===== config.mk =====
export PLATFORM = ihp-sg13g2
export DESIGN_NAME = coax_rx_ctrl
export DESIGN_NICKNAME = d
export VERILOG_FILES = /design/src/rtl/coax_rx_ctrl.sv
export SDC_FILE = /design/constraint.sdc
export NUM_CORES = 1
export LEC_CHECK = 0
export ABC_CLOCK_PERIOD_IN_PS = 3300
export BUFFER_PORTS_ARGS = -buffer_cell sg13g2_buf_4
export CAP_MARGIN = 20
export CORE_ASPECT_RATIO = 1.25
export CORE_UTILIZATION = 40
export CTS_CLUSTER_SIZE = 5
export DETAILED_ROUTE_END_ITERATION = 10
export PLACE_DENSITY = 0.68
export SYNTH_ARGS = -nofsm -noshare
export SYNTH_HDL_FRONTEND = slang
export SYNTH_SLANG_ARGS = --single-unit

===== constraint.sdc =====
create_clock -name clk -period 3.3 [get_ports clk]
set_clock_uncertainty 0.05 [all_clocks]
set_input_delay 0.825 -clock clk [delete_from_list [all_inputs] [get_ports clk]]
set_output_delay 0.825 -clock clk [all_outputs]
set_load 0.03 [all_outputs]

===== src/rtl/coax_rx_ctrl.sv =====
// coax_rx sequencing controller: frames received words, tags last/error, and
// buffers them in a first-word-fall-through FIFO for the host.
module coax_rx_ctrl #(
   parameter int DEPTH   = 8,
   parameter int HOLDOFF = 16
) (
   input  logic        clk,
   input  logic        reset,
   input  logic        enable,
   input  logic        rx_active,
   input  logic        rx_strobe,
   input  logic        rx_error,
   input  logic [9:0]  rx_data,
   output logic        rx_reset,
   input  logic        rd_strobe,
   output logic [11:0] rd_data,
   output logic        empty,
   output logic        full,
   output logic        overflow,
   output logic [7:0]  frame_count,
   output logic        busy
);

   localparam int AW = $clog2(DEPTH);
   localparam int HW = (HOLDOFF > 1) ? $clog2(HOLDOFF) : 1;

   typedef enum logic [2:0] {
      ST_DISABLED,
      ST_IDLE,
      ST_RECEIVE,
      ST_ERROR,
      ST_HOLDOFF
   } state_t;

   state_t        state;
   logic [9:0]    hold_data;
   logic          hold_valid;
   logic [9:0]    err_code;
   logic [HW-1:0] hold_cnt;

   logic          push_en;
   logic [11:0]   push_data;
   logic          do_push;
   logic          do_pop;
   logic [AW:0]   wr_ptr;
   logic [AW:0]   rd_ptr;
   logic [11:0]   mem [DEPTH];

   // Push decode: the held word is committed once the next event reveals
   // whether it was the final word of the frame.
   always_comb begin
      push_en   = 1'b0;
      push_data = '0;
      if (enable) begin
         case (state)
            ST_RECEIVE: begin
               if (rx_error || rx_strobe) begin
                  push_en   = hold_valid;
                  push_data = {2'b00, hold_data};
               end else if (!rx_active) begin
                  push_en   = hold_valid;
                  push_data = {2'b10, hold_data};
               end
            end
            ST_ERROR: begin
               push_en   = 1'b1;
               push_data = {2'b11, err_code};
            end
            default: ;
         endcase
      end
   end

   always_ff @(posedge clk or posedge reset) begin
      if (reset) begin
         state       <= ST_DISABLED;
         rx_reset    <= 1'b1;
         busy        <= 1'b0;
         hold_data   <= '0;
         hold_valid  <= 1'b0;
         err_code    <= '0;
         hold_cnt    <= '0;
         frame_count <= '0;
      end else if (!enable) begin
         state      <= ST_DISABLED;
         rx_reset   <= 1'b1;
         busy       <= 1'b0;
         hold_valid <= 1'b0;
      end else begin
         case (state)
            ST_DISABLED: begin
               state      <= ST_IDLE;
               rx_reset   <= 1'b0;
               busy       <= 1'b0;
               hold_valid <= 1'b0;
            end
            ST_IDLE: begin
               if (rx_error) begin
                  err_code <= rx_data;
                  state    <= ST_ERROR;
                  rx_reset <= 1'b1;
                  busy     <= 1'b1;
               end else if (rx_active) begin
                  state <= ST_RECEIVE;
                  busy  <= 1'b1;
               end
            end
            ST_RECEIVE: begin
               if (rx_error) begin
                  err_code   <= rx_data;
                  hold_valid <= 1'b0;
                  state      <= ST_ERROR;
                  rx_reset   <= 1'b1;
               end else if (rx_strobe) begin
                  hold_data  <= rx_data;
                  hold_valid <= 1'b1;
               end else if (!rx_active) begin
                  hold_valid <= 1'b0;
                  if (hold_valid) frame_count <= frame_count + 8'd1;
                  state <= ST_IDLE;
                  busy  <= 1'b0;
               end
            end
            ST_ERROR: begin
               frame_count <= frame_count + 8'd1;
               rx_reset    <= 1'b0;
               hold_valid  <= 1'b0;
               hold_cnt    <= HW'(HOLDOFF - 1);
               state       <= ST_HOLDOFF;
            end
            ST_HOLDOFF: begin
               if (hold_cnt != '0) begin
                  hold_cnt <= hold_cnt - 1'b1;
               end else if (!rx_active) begin
                  state <= ST_IDLE;
                  busy  <= 1'b0;
               end
            end
            default: begin
               state    <= ST_DISABLED;
               rx_reset <= 1'b1;
               busy     <= 1'b0;
            end
         endcase
      end
   end

   // Extra wrap bit distinguishes full from empty when the indices match.
   assign empty   = (wr_ptr == rd_ptr);
   assign full    = (wr_ptr[AW] != rd_ptr[AW]) && (wr_ptr[AW-1:0] == rd_ptr[AW-1:0]);
   assign do_pop  = rd_strobe && !empty;
   assign do_push = push_en && (!full || do_pop);
   assign rd_data = mem[rd_ptr[AW-1:0]];

   always_ff @(posedge clk or posedge reset) begin
      if (reset) begin
         wr_ptr   <= '0;
         rd_ptr   <= '0;
         overflow <= 1'b0;
         for (int i = 0; i < DEPTH; i++) mem[i] <= '0;
      end else begin
         if (do_push) begin
            mem[wr_ptr[AW-1:0]] <= push_data;
            wr_ptr              <= wr_ptr + 1'b1;
         end
         if (do_pop) rd_ptr <= rd_ptr + 1'b1;
         if (!enable) overflow <= 1'b0;
         else if (push_en && !do_push) overflow <= 1'b1;
      end
   end

endmodule

==> results list, run 1 <==
- Pre-Repair DR Iteration Count: 4
* Estimated wirelength of the detail-placed design: 15000 µm
- Routed wirelength normalized by instance count: 33.3 µm
- In the post-synthesis netlist, the biggest area contributors are dfrbpq_1, mux2_1, mux4_1, buf_8, nor4_2.
- Maximum clock frequency: 401 MHz
- The most common cell in the synthesized netlist is dfrbpq_1.
- At the pin with the least slew margin, the transition time is 0.603 ns.
- For this floorplan the total number of well-tap instances is 0.
- Failing checks: max-fanout violations
- Post-CTS repair changed the size of 0 cells.
- Clock Pin Slew Worst Setup and Hold Paths: 0.02 ns
- TritonCTS built the clock tree.
- For this run the aggregate overflow at the end of global routing stands at 0.
- For this run, global-route usage on Metal4 was measured as 0.
- Required time of the critical path: 2.42 ns
* Capture point of the worst reg-to-reg path: mem[11]
- Summed over all layers, the routed wires come to 20400 µm.
* Number of global-route vias before repair: 4501
- CTS hold repair buffers: 0
- For this run, global-route usage on Metal3 was measured as 0.0962.
- The critical path is of the reg -> out type.
* Crit path setup slack, layout: 0.803 ns
- The count of nets left with antenna violations once routing finished came out at 0.
- Signed area change from the synthesized netlist to the final layout: 16.5%
- Global-route usage over all layers: 0.0628
- Post-synth top cells: dfrbpq_1, mux2_1, mux4_1, nand2_1, inv_1
* Global-route wire length before repair: 32000 µm
- Count of final max-slew check failures: 0
- Cell type with the largest total area after synthesis: dfrbpq_1
- The worst register-to-register path has a depth of 8.
* Worst slack after detailed placement: 0.708 ns
* CP arrival: 1.62 ns
- Shortest period the worst path allows: 2.50 ns
* FF-to-FF setup slack: 1.34 ns
- Counting flops and latches in the post-synthesis netlist gives 143.
* Final Hold Viols: 0
- Rel. slew slack: 0.759
- Number of H-tree levels: 5
- Die Ht: 232 µm
* Worst setup path endpoint: rd_data[6]
- The number of max-fanout violations in the final report came to 1.
* RSZ-0062 raised after global routing: no
* Number of buffers created by CTS: 49
- The die covers 44500 µm².
* Placer's final routability congestion estimate: 0.492
- In this run the cell area of the synthesized design comes to 12400 µm².
- Post-synthesis instance total: 498
- The later pin in the worst-skew pair is clocked with a latency of 0.37 ns.
- Of all nets on the critical path, the largest fanout is 8.
* Largest net degree at the start of global routing: 17
* Fraction of final layout cells with drive strength greater than 1: 0.178
* Total power of the final layout: 5.73 mW
- Number of warnings issued by yosys: 1
* Initial core utilization: 0.409
* Kind of end point of the critical path: output port
* Start of the worst register-to-register path: rd_ptr[0]
* Period utilization: 0.757
* Sum Neg Setup Slack: 0 ns
- Maximum clock path buffer count: 3
- Max-Cap Viols: 0
* Number of placement rows: 51
* Number of ports placed on the die boundary: 42
- The total area inside the core boundary comes to 30300 µm².
- Proportion of netlist area held by the largest area contributor: 0.566
- Worst voltage drop across the vdd grid: 0.00322 V
* Global-route Metal2 utilization: 0.161
- Most heavily used metal layer in global routing: Metal2
* Post-synth net total: 515
* Hold/Removal Path Class: reg -> reg
* CTS sink count: 143
* Layout Nets: 617
- The run finished, with violations left.
- Each instance of the synthesized netlist takes up on average 24.8 µm².
- The number of antenna diodes in the final layout is 0.
- The die is 192 µm wide.
- The tree is rooted in a buf_8.
- Power spread over the standard cell area amounts to 398 nW/µm².
* Post-CTS Repair Setup Buffers: 0
- Fillers: 1681
- After synthesis, the netlist uses 31 different library cells.
* Number of design-rule violations left by the first detailed-router iteration: 154
- Setup violations remaining at the end of the flow were counted as 0.
- Via/cell ratio: 6.63
- Critical path startpoint category: flop
- Remaining DRCs: 0
- The number of antenna violations at the first check in global routing was 0.
* Number of input and output port buffers inserted: 41
- Most instantiated flip-flop cell in the synthesis netlist: dfrbpq_1
- Static Leakage: 1090 nW
* Worst setup path startpoint: rd_ptr[0]
* Worst hold-check slack: 0.237 ns
- Via total after detailed routing: 4066
- Sequential share of the synthesized area: 0.566
## sequential cells by signal, indices dropped and copies added (netlist names)
signal	count
rd_ptr	4
hold_data	10
wr_ptr	4
hold_cnt	4
hold_valid	1
busy	1
state	3
err_code	10
rx_reset	1
mem	96
frame_count	8
overflow	1
## power by group
group          total [mW]  internal [mW]  switching (mW)
Combinational       0.900          0.550           0.350
Sequential           2.77           2.63           0.139
Clock                2.06           1.45           0.613
Total                5.73           4.63            1.10
## metal layers
layer	routed length (µm)	up-vias
Metal4	358	0
Metal3	8610	46
Metal5	0	-
Metal2	11400	1892
Metal1	-	2128
## critical path: stages, from the launching register on
cell,delay (ns)
dfrbpq_1,0.27
buf_1,0.39
mux4_1,0.33
mux2_1,0.16
buf_4,0.11
## area by class of cell
cell class / instances / area [µm²] / share of cell area
inverters: 22 / 125 / 0.00869
flip-flops and latches: 143 / 7010 / 0.486
clock buffers: 49 / 1500 / 0.104
clock inverters: 15 / 81.6 / 0.00567
multi-input cells: 290 / 4700 / 0.326
repair buffers: 94 / 987 / 0.0685
## how the worst min path moves through the flow
stage               cells past startpoint  slack (ns)           start        endpoint
floorplan                               2        0.23     hold_cnt[3]     hold_cnt[3]
global placement                        1        0.22  frame_count[7]  frame_count[7]
detailed placement                      1        0.23  frame_count[7]  frame_count[7]
CTS                                     1        0.24  frame_count[7]  frame_count[7]
global route                            1        0.26  frame_count[1]  frame_count[1]
finish                                  1        0.24  frame_count[7]  frame_count[7]
## kinds of logic (layout without fill, tap and decap cells)
logic type | Yosys count | count (layout) | share of synthesized area
AO/OA/AOI/OAI | 30 | 30 | 0.0227
XOR/XNOR | 22 | 22 | 0.0258
flip-flops | 143 | 143 | 0.566
AND/OR/NAND/NOR | 86 | 86 | 0.0700
multiplexers | 152 | 152 | 0.262
buffers and inverters | 65 | 180 | 0.0535
## per-stage QoR
stage          cells  cell area [µm²]   util
6_report         613            14400  0.476
5_1_grt          613            14400  0.476
4_1_cts          613            14400  0.476
3_5_place_dp     549            12800  0.424
3_3_place_gp     549            12800  0.424
2_1_floorplan    498            12400      -
## layout by cell type, fill, tap and decap left out, types with 4 or more instances in the layout
master    instances
a21oi_1           9
dfrbpq_1        143
nand2_1          21
mux2_1          128
buf_8            33
mux4_1           24
inv_1            34
and2_1            5
buf_4            41
nor3_1            6
o21ai_1          18
nand4_1           7
buf_1            49
buf_2             4
nand3_1           7
buf_16           16
xor2_1           10
nor4_2            9
nand2b_1          6
nor2_1           13
xnor2_1          12
(Power assumes the default switching activity.)
==> run 2, diff against run 1 <==
--- a/config.mk
+++ b/config.mk
@@ -5,7 +5,7 @@
 export SDC_FILE = /design/constraint.sdc
 export NUM_CORES = 1
 export LEC_CHECK = 0
-export ABC_CLOCK_PERIOD_IN_PS = 3300
+export ABC_CLOCK_PERIOD_IN_PS = 2100
 export BUFFER_PORTS_ARGS = -buffer_cell sg13g2_buf_4
 export CAP_MARGIN = 20
 export CORE_ASPECT_RATIO = 1.25
==> constraint.sdc (replaced) <==
create_clock -name clk -period 2.1 [get_ports clk]
set_clock_uncertainty 0.05 [all_clocks]
set_input_delay 0.525 -clock clk [delete_from_list [all_inputs] [get_ports clk]]
set_output_delay 0.525 -clock clk [all_outputs]
set_load 0.03 [all_outputs]
==> run 2 against run 1 <==
Net effect:
- the flow still finishes with violations (max-fanout violations)
- die area unchanged
- flip-flop and latch count unchanged
- sequential power is 58% higher
- clock-buffer cell count unchanged
- power grew 58%
- setup slack lost 0.68 ns
- critical endpoint is now rd_data[4]
- largest power group unchanged
==> results list, run 2 (synthesis gave the netlist of run 1 again) <==
* Via/cell ratio: 6.80 (+2.5%)
- The filler cell count in the final layout came to 1623 (-3.5%).
- Final Hold Viols: 0 (unchanged)
- Via total after detailed routing: 4258 (+4.7%)
- The detailed router's first-iteration violation count came to 156 (+1.3%).
- The min-delay analysis places its worst path in the category reg -> reg.
- The average wire per standard cell is 33.3 µm (about the same).
- Area of the die: 44500 µm² (unchanged)
- Most frequent standard cell in the layout excluding fill and tap cells: dfrbpq_1
- Max-fanout violation count: 1 (unchanged)
* Shortest period the worst path allows: 1.98 ns
* Peak fanout along the critical path: 8 (unchanged)
- Period utilization: 0.942
- Power per cell area: 620 nW/µm² (+56%)
* Initial core utilization: 0.409 (unchanged)
- Number of ports placed on the die boundary: 42 (unchanged)
- Post-detailed-route count of antenna-violating nets: 0 (unchanged)
- Fraction of final layout cells with drive strength greater than 1: 0.201 (+0.0235)
* Clock tree from TritonCTS: done
- Largest net degree at the start of global routing: 17 (unchanged)
- Die Ht: 232 µm (unchanged)
- The clock buffer count from CTS is 49 (unchanged).
- The total routing usage reported by global routing came to 0.0640 (+0.00122).
- The cell depth of the worst hold path was 2 (+1).
* Detail Route Metal4 WL: 525 µm (+47%)
- The maximum buffer depth of the clock tree was 3 (unchanged).
- The worst setup path is launched from a flop.
- Global-route wire length before repair: 32700 µm (+2.1%)
* Number of antenna violations at the first check in global routing: 0 (unchanged)
- Result of the run: finished, violations left
- Required time of the critical path: 1.52 ns (-0.90 ns)
* Worst voltage drop across the vdd grid: 0.00651 V (+100%)
- Signed area change from the synthesized netlist to the final layout: 17.9%
- The clock-pin slew reported for the worst setup and hold paths after clock tree synthesis came to 0.02 ns (about the same).
- The total number of tap cells came to 0 (unchanged).
* Final setup violation count: 0 (unchanged)
* RSZ-0062 raised after global routing: no
* Clk Tree Root Cell: buf_8
- Derived from the worst setup path, the maximum achievable clock frequency is 505 MHz.
* Kind of end point of the critical path: output port
- Ranked by flip-flop count, first place goes to mem.
* Number of H-tree levels: 5 (unchanged)
* Die width: 192 µm (unchanged)
- The reported leakage power came to 1090 nW (about the same).
- The number of max-slew violations in the final report came to 0 (unchanged).
* Latest clock arrival within the worst-skew pair: 0.36 ns (about the same)
- Core region area: 30300 µm² (unchanged)
- The endpoint arrival time on the critical path was 1.40 ns (-0.22 ns).
- The count of standard-cell rows came to 51 (unchanged).
- Overflow after GRT: 0 (unchanged)
- The number of flip-flops in the largest register came to 96 (unchanged).
- Number of global-route vias before repair: 4614 (+2.5%)
- Rel. slew slack: 0.810 (+0.0506)
- Failing checks: max-fanout violations
* Number of input and output port buffers inserted: 41 (unchanged)
- The number of buffers inserted for hold repair after clock tree synthesis is 0 (unchanged).
- The measured slew at the worst slew-check pin was 0.476 ns (-0.127 ns).
* Biggest regs: mem (96), err_code (10), hold_data (10)
- Antenna Diode Count: 0 (unchanged)
- CTS sink count: 143 (unchanged)
- Leaving out fill and tap cells, the most frequent cells in the layout are dfrbpq_1, mux2_1, buf_1.
- Estimated wirelength of the detail-placed design: 15100 µm (+0.19%)
- Max-Cap Viols: 0 (unchanged)
- The path depth of the worst reg2reg path was 7 (-1).
- The routed length on Metal2 was 11400 µm (about the same).
* Total wirelength of the detailed-routed design: 20800 µm (+2.2%)
- The post-layout net count came to 630 (+2.1%).
- The critical path is of the reg -> out type.
- Remaining DRCs: 0 (unchanged)
- The first-pass iteration count of the detailed router is 4 (unchanged).
- Fin cells: 626 (+2.1%)
- The aggregate negative setup slack came to 0 ns (unchanged).
- Placed instance count: 562 (+2.4%)
- Placer's final routability congestion estimate: 0.486 (-1.3%)
- Metal3 routed WL: 8890 µm (+3.3%)
==> run 2: cell count changes in the layout (fill, tap and decap cells not counted), sizes merged <==
cell  change
buf      +13
==> run 2: routing by layer <==
metal | track usage | vias up | part of all wire
Metal5 | 0 | - | 0
Metal4 | 0 | 0 | 0.025
Metal3 | 0.0973 | 79 | 0.43
Metal2 | 0.165 | 2033 | 0.55
Metal1 | - | 2146 | -
==> run 2: cell type report <==
cell class	instances	area (µm²)	share of cell area
multi-input cells	290	4700	0.323
flip-flops and latches	143	7010	0.481
clock buffers	49	1500	0.103
inverters	22	125	0.00859
clock inverters	15	81.6	0.00560
repair buffers	107	1160	0.0796
==> run 2: path summary, 6_finish.rpt <==
| check | startpoint | endpoint | slack (ns) |
|---|---|---|---|
| setup / recovery | rd_ptr[0] | rd_data[4] | 0.12 |
| hold / removal | overflow | overflow | 0.25 |
| setup reg to reg | state[2] | mem[16] | 0.36 |
| hold reg to reg | overflow | overflow | 0.25 |
| max in group asynchronous | reset | mem[22] | 1.02 |
| min in group asynchronous | reset | mem[38] | 0.53 |
==> run 2: stage by stage <==
step	hold WS, ns	total power, mW	utilization	setup slack [ns]	cell area [µm²]
global route	0.251	9.33	0.482	0.00399	14600
detailed placement	0.239	5.82	0.429	0.0786	13000
floorplan	0.227	5.54	-	0.0713	12400
CTS	0.248	9.07	0.482	0.0370	14600
finish	0.247	9.04	0.482	0.122	14600
global placement	0.222	5.79	0.429	0.0876	13000
==> run 2: timing repair <==
item	in CTS	in global routing
gates resized for setup	1	2
setup endpoints to repair	10	5
setup buffers	0	0
==> run 2: where the power goes <==
part           switching, mW  total, mW  internal [mW]
Sequential             0.236       4.37           4.14
Combinational          0.542       1.42          0.875
Clock                  0.971       3.25           2.28
==> run 2: worst max-delay path, stage by stage, from the launching register on <==
cell	delay [ns]
dfrbpq_2	0.29
buf_4	0.23
mux4_1	0.26
mux2_1	0.15
buf_4	0.11
==> run 3, diff against run 2 <==
--- a/config.mk
+++ b/config.mk
@@ -13,6 +13,7 @@
 export CTS_CLUSTER_SIZE = 5
 export DETAILED_ROUTE_END_ITERATION = 10
 export PLACE_DENSITY = 0.68
+export REMOVE_ABC_BUFFERS = 1
 export SYNTH_ARGS = -nofsm -noshare
 export SYNTH_HDL_FRONTEND = slang
 export SYNTH_SLANG_ARGS = --single-unit
==> run 3 against run 2 <==
Net effect:
- the flow still finishes with violations (max-fanout violations)
- largest power group unchanged
- flip-flop and latch count did not move
- sequential share of layout area fell by 0.13 points
- cell count rose by 1.3%
- cell area rose by 0.26%
- combinational power barely moved
- highest routed layer unchanged
- non-clock buffer count rose by 8
- clock power barely moved
- die area did not move
- power barely moved
==> results list, run 3 (synthesis gave the netlist of run 1 again) <==
- The remaining antenna violation count after routing is 0 (unchanged).
- The chip width is 192 µm (unchanged).
- The checks that failed: max-fanout violations.
- The first-pass iteration count of the detailed router was 4 (unchanged).
- Antenna Diode Count: 0 (unchanged)
- The first-pass GRT wire length came to 33900 µm (+3.4%).
- The sink count of the clock tree came to 143 (unchanged).
- The relative contribution of combinational cells to total power came to 0.159 (+0.002).
- Maximum clock frequency: 522 MHz (+3.2%)
* FF-to-FF setup slack: 0.46 ns (+0.10 ns)
- Layout Nets: 638 (+1.3%)
* Power share of the sequential group: 0.481 (-0.003)
- Switching power: 1.75 mW (about the same)
* Final standard cell utilization of the core: 0.483 (+0.00126)
* CTS hold repair buffers: 0 (unchanged)
- The signal on the critical path passes through buf_4 -> mux4_1 -> mux2_1 -> buf_4.
* Via total after detailed routing: 4245 (-0.31%)
- The final worst-path cycle share was 0.913 (-0.0292).
- Final Hold Viols: 0 (unchanged)
- Latest clock arrival within the worst-skew pair: 0.38 ns (+0.02 ns)
- STA classifies the critical path startpoint as a flop.
* RSZ-0062 raised after global routing: no
* Result of the run: finished, violations left
* Clk Tree Root Cell: buf_8
- Worst Reg-to-Reg Cells: 7 (unchanged)
- Clock Pin Slew Worst Setup and Hold Paths: 0.02 ns (about the same)
- The total number of tap cells was 0 (unchanged).
- WHS Endpoint: frame_count[7]
- The pin count of the biggest net entering global routing came to 17 (unchanged).
- Global-route usage over all layers: 0.0660 (+0.00200)
- Required time of the critical path: 1.52 ns (about the same)
- Max-fanout violation count: 1 (unchanged)
- Overflow after GRT: 0 (unchanged)
- The area of the core is 30300 µm² (unchanged).
- Placed instance count: 570 (+1.4%)
- The startpoint identified for the worst register-to-register timing path is state[2].
- Slowest cell on crit path: mux4_1
* Power per cell area: 619 nW/µm² (-0.17%)
- Signed area change from the synthesized netlist to the final layout: 18.2%
- Sum Neg Setup Slack: 0 ns (unchanged)
* Number of flip-flops under the largest register name: 96 (unchanged)
- Switching fraction of total power: 0.193 (about the same)
* Rel. slew slack: 0.820 (+0.00974)
* Largest delay contributor family on the critical path: multiplexers
- Reg with most FFs: mem
- Slew @ Worst Pin: 0.452 ns (-0.0244 ns)
- Peak fanout along the critical path: 7 (-1)
- Quantity of gates resized following cts: 0 (-1)
- Kind of end point of the critical path: output port
- Instance count along the most critical hold path: 1 (-1)
* Number of input and output port buffers inserted: 41 (unchanged)
* Worst voltage drop across the vdd grid: 0.00430 V (-34%)
* Number of antenna violations at the first check in global routing: 0 (unchanged)
- TritonCTS built the clock tree.
* Static Leakage: 1090 nW (-0.18%)
- The worst hold path belongs to the class reg -> reg.
* Estimated wirelength of the detail-placed design: 15400 µm (+2.1%)
* Max-Cap Viols: 0 (unchanged)
- Among the stages of the critical path, the cell type that occurs most often is buf_4.
- Number of design-rule violations left by the first detailed-router iteration: 195 (+25%)
- Leaving out fill and tap cells, the most frequent cell in the layout is dfrbpq_1.
- Fraction of final layout cells with drive strength greater than 1: 0.186 (-0.0152)
* Die Ht: 232 µm (unchanged)
* CP max stage delay: 0.27 ns (-0.02 ns)
* CP arrival: 1.34 ns (-0.06 ns)
- The critical path in this run is classified as reg -> out.
- Detail Route Metal4 WL: 294 µm (-44%)
* Number of global-route vias before repair: 4736 (+2.6%)
- Total power of the final layout: 9.05 mW (about the same)
* Hold path startpoint: frame_count[7]
- Number of ports placed on the die boundary: 42 (unchanged)
* Initial core utilization: 0.409 (unchanged)
- The average wire per standard cell is 33.5 µm (+0.60%).
- Number of buffers created by CTS: 49 (unchanged)
* Capture point of the worst reg-to-reg path: mem[85]
* Via/cell ratio: 6.70 (-1.6%)
- Area of the die: 44500 µm² (unchanged)
- Number of H-tree levels: 5 (unchanged)
- Clock share of power: 0.360 (about the same)
- WL Metal2: 11700 µm (+2.1%)
* Final setup violation count: 0 (unchanged)
* Power Internal: 7.30 mW (+0.10%)
- The time the final worst path needs with I/O delays and setup came to 1.92 ns (-0.0614 ns).
- Worst path bufs/invs: 2 (unchanged)
- The number of max-slew violations in the final report was 0 (unchanged).
- Maximum clock path buffer count: 3 (unchanged)
* Post-CTS Repair Setup Buffers: 0 (unchanged)
- The total DRC errors in the routed layout came to 0 (unchanged).
- Fin cells: 634 (+1.3%)
- In the final layout, the registers with the most flip-flops are mem (96), err_code (10), hold_data (10).
* Total wirelength of the detailed-routed design: 21200 µm (+1.9%)
- The count of standard-cell rows came to 51 (unchanged).
* Most used cells in the layout excluding fill and tap cells: dfrbpq_1, mux2_1, buf_1
* Placer's final routability congestion estimate: 0.512 (+5.4%)
- The worst hold slack across all endpoints came to 0.229 ns (-0.0187 ns).
* Metal3 routed WL: 9270 µm (+4.3%)
run 3: final cells by class:
| cell class | count | area, µm² |
|---|---|---|
| Clock buffer | 49 | 1500 |
| Clock inverter | 15 | 81.6 |
| Fill cell | 1625 | 15600 |
| Inverter | 22 | 123 |
| Multi-Input combinational cell | 290 | 4700 |
| Sequential cell | 143 | 7010 |
| Timing Repair Buffer | 115 | 1200 |
run 3: metal layers:
metal,vias up,part of all wire,track usage
Metal5,-,0,0
Metal1,2171,-,-
Metal2,2019,0.55,0.166
Metal4,0,0.014,0.000680
Metal3,55,0.44,0.103
run 3: power by group through the flow:
stage	Sequential, mW	Clock, mW	Combinational (mW)
final	4.35	3.26	1.44
after floorplan	4.49	0	1.01
after CTS	4.35	3.28	1.45
after global placement	4.36	0	1.43
after detailed placement	4.38	0	1.44
after global routing	4.38	3.43	1.53
run 3: worst max-delay path by stage:
stage                    from    endpoint  slack [ns]  cells after the start
floorplan               reset        busy       -1.12                      1
global placement       enable     mem[37]        0.18                      7
detailed placement     enable     mem[85]        0.15                      7
CTS                 rd_ptr[0]  rd_data[3]       0.004                      4
global route        rd_ptr[0]  rd_data[3]        0.12                      4
finish              rd_ptr[0]  rd_data[3]        0.18                      4
run 3: metrics by stage:
stage               setup WS [ns]  area, µm²
finish                      0.183      14600
global route                0.116      14600
CTS                       0.00392      14600
detailed placement          0.152      13000
floorplan                   -1.12      11800
global placement            0.175      13000
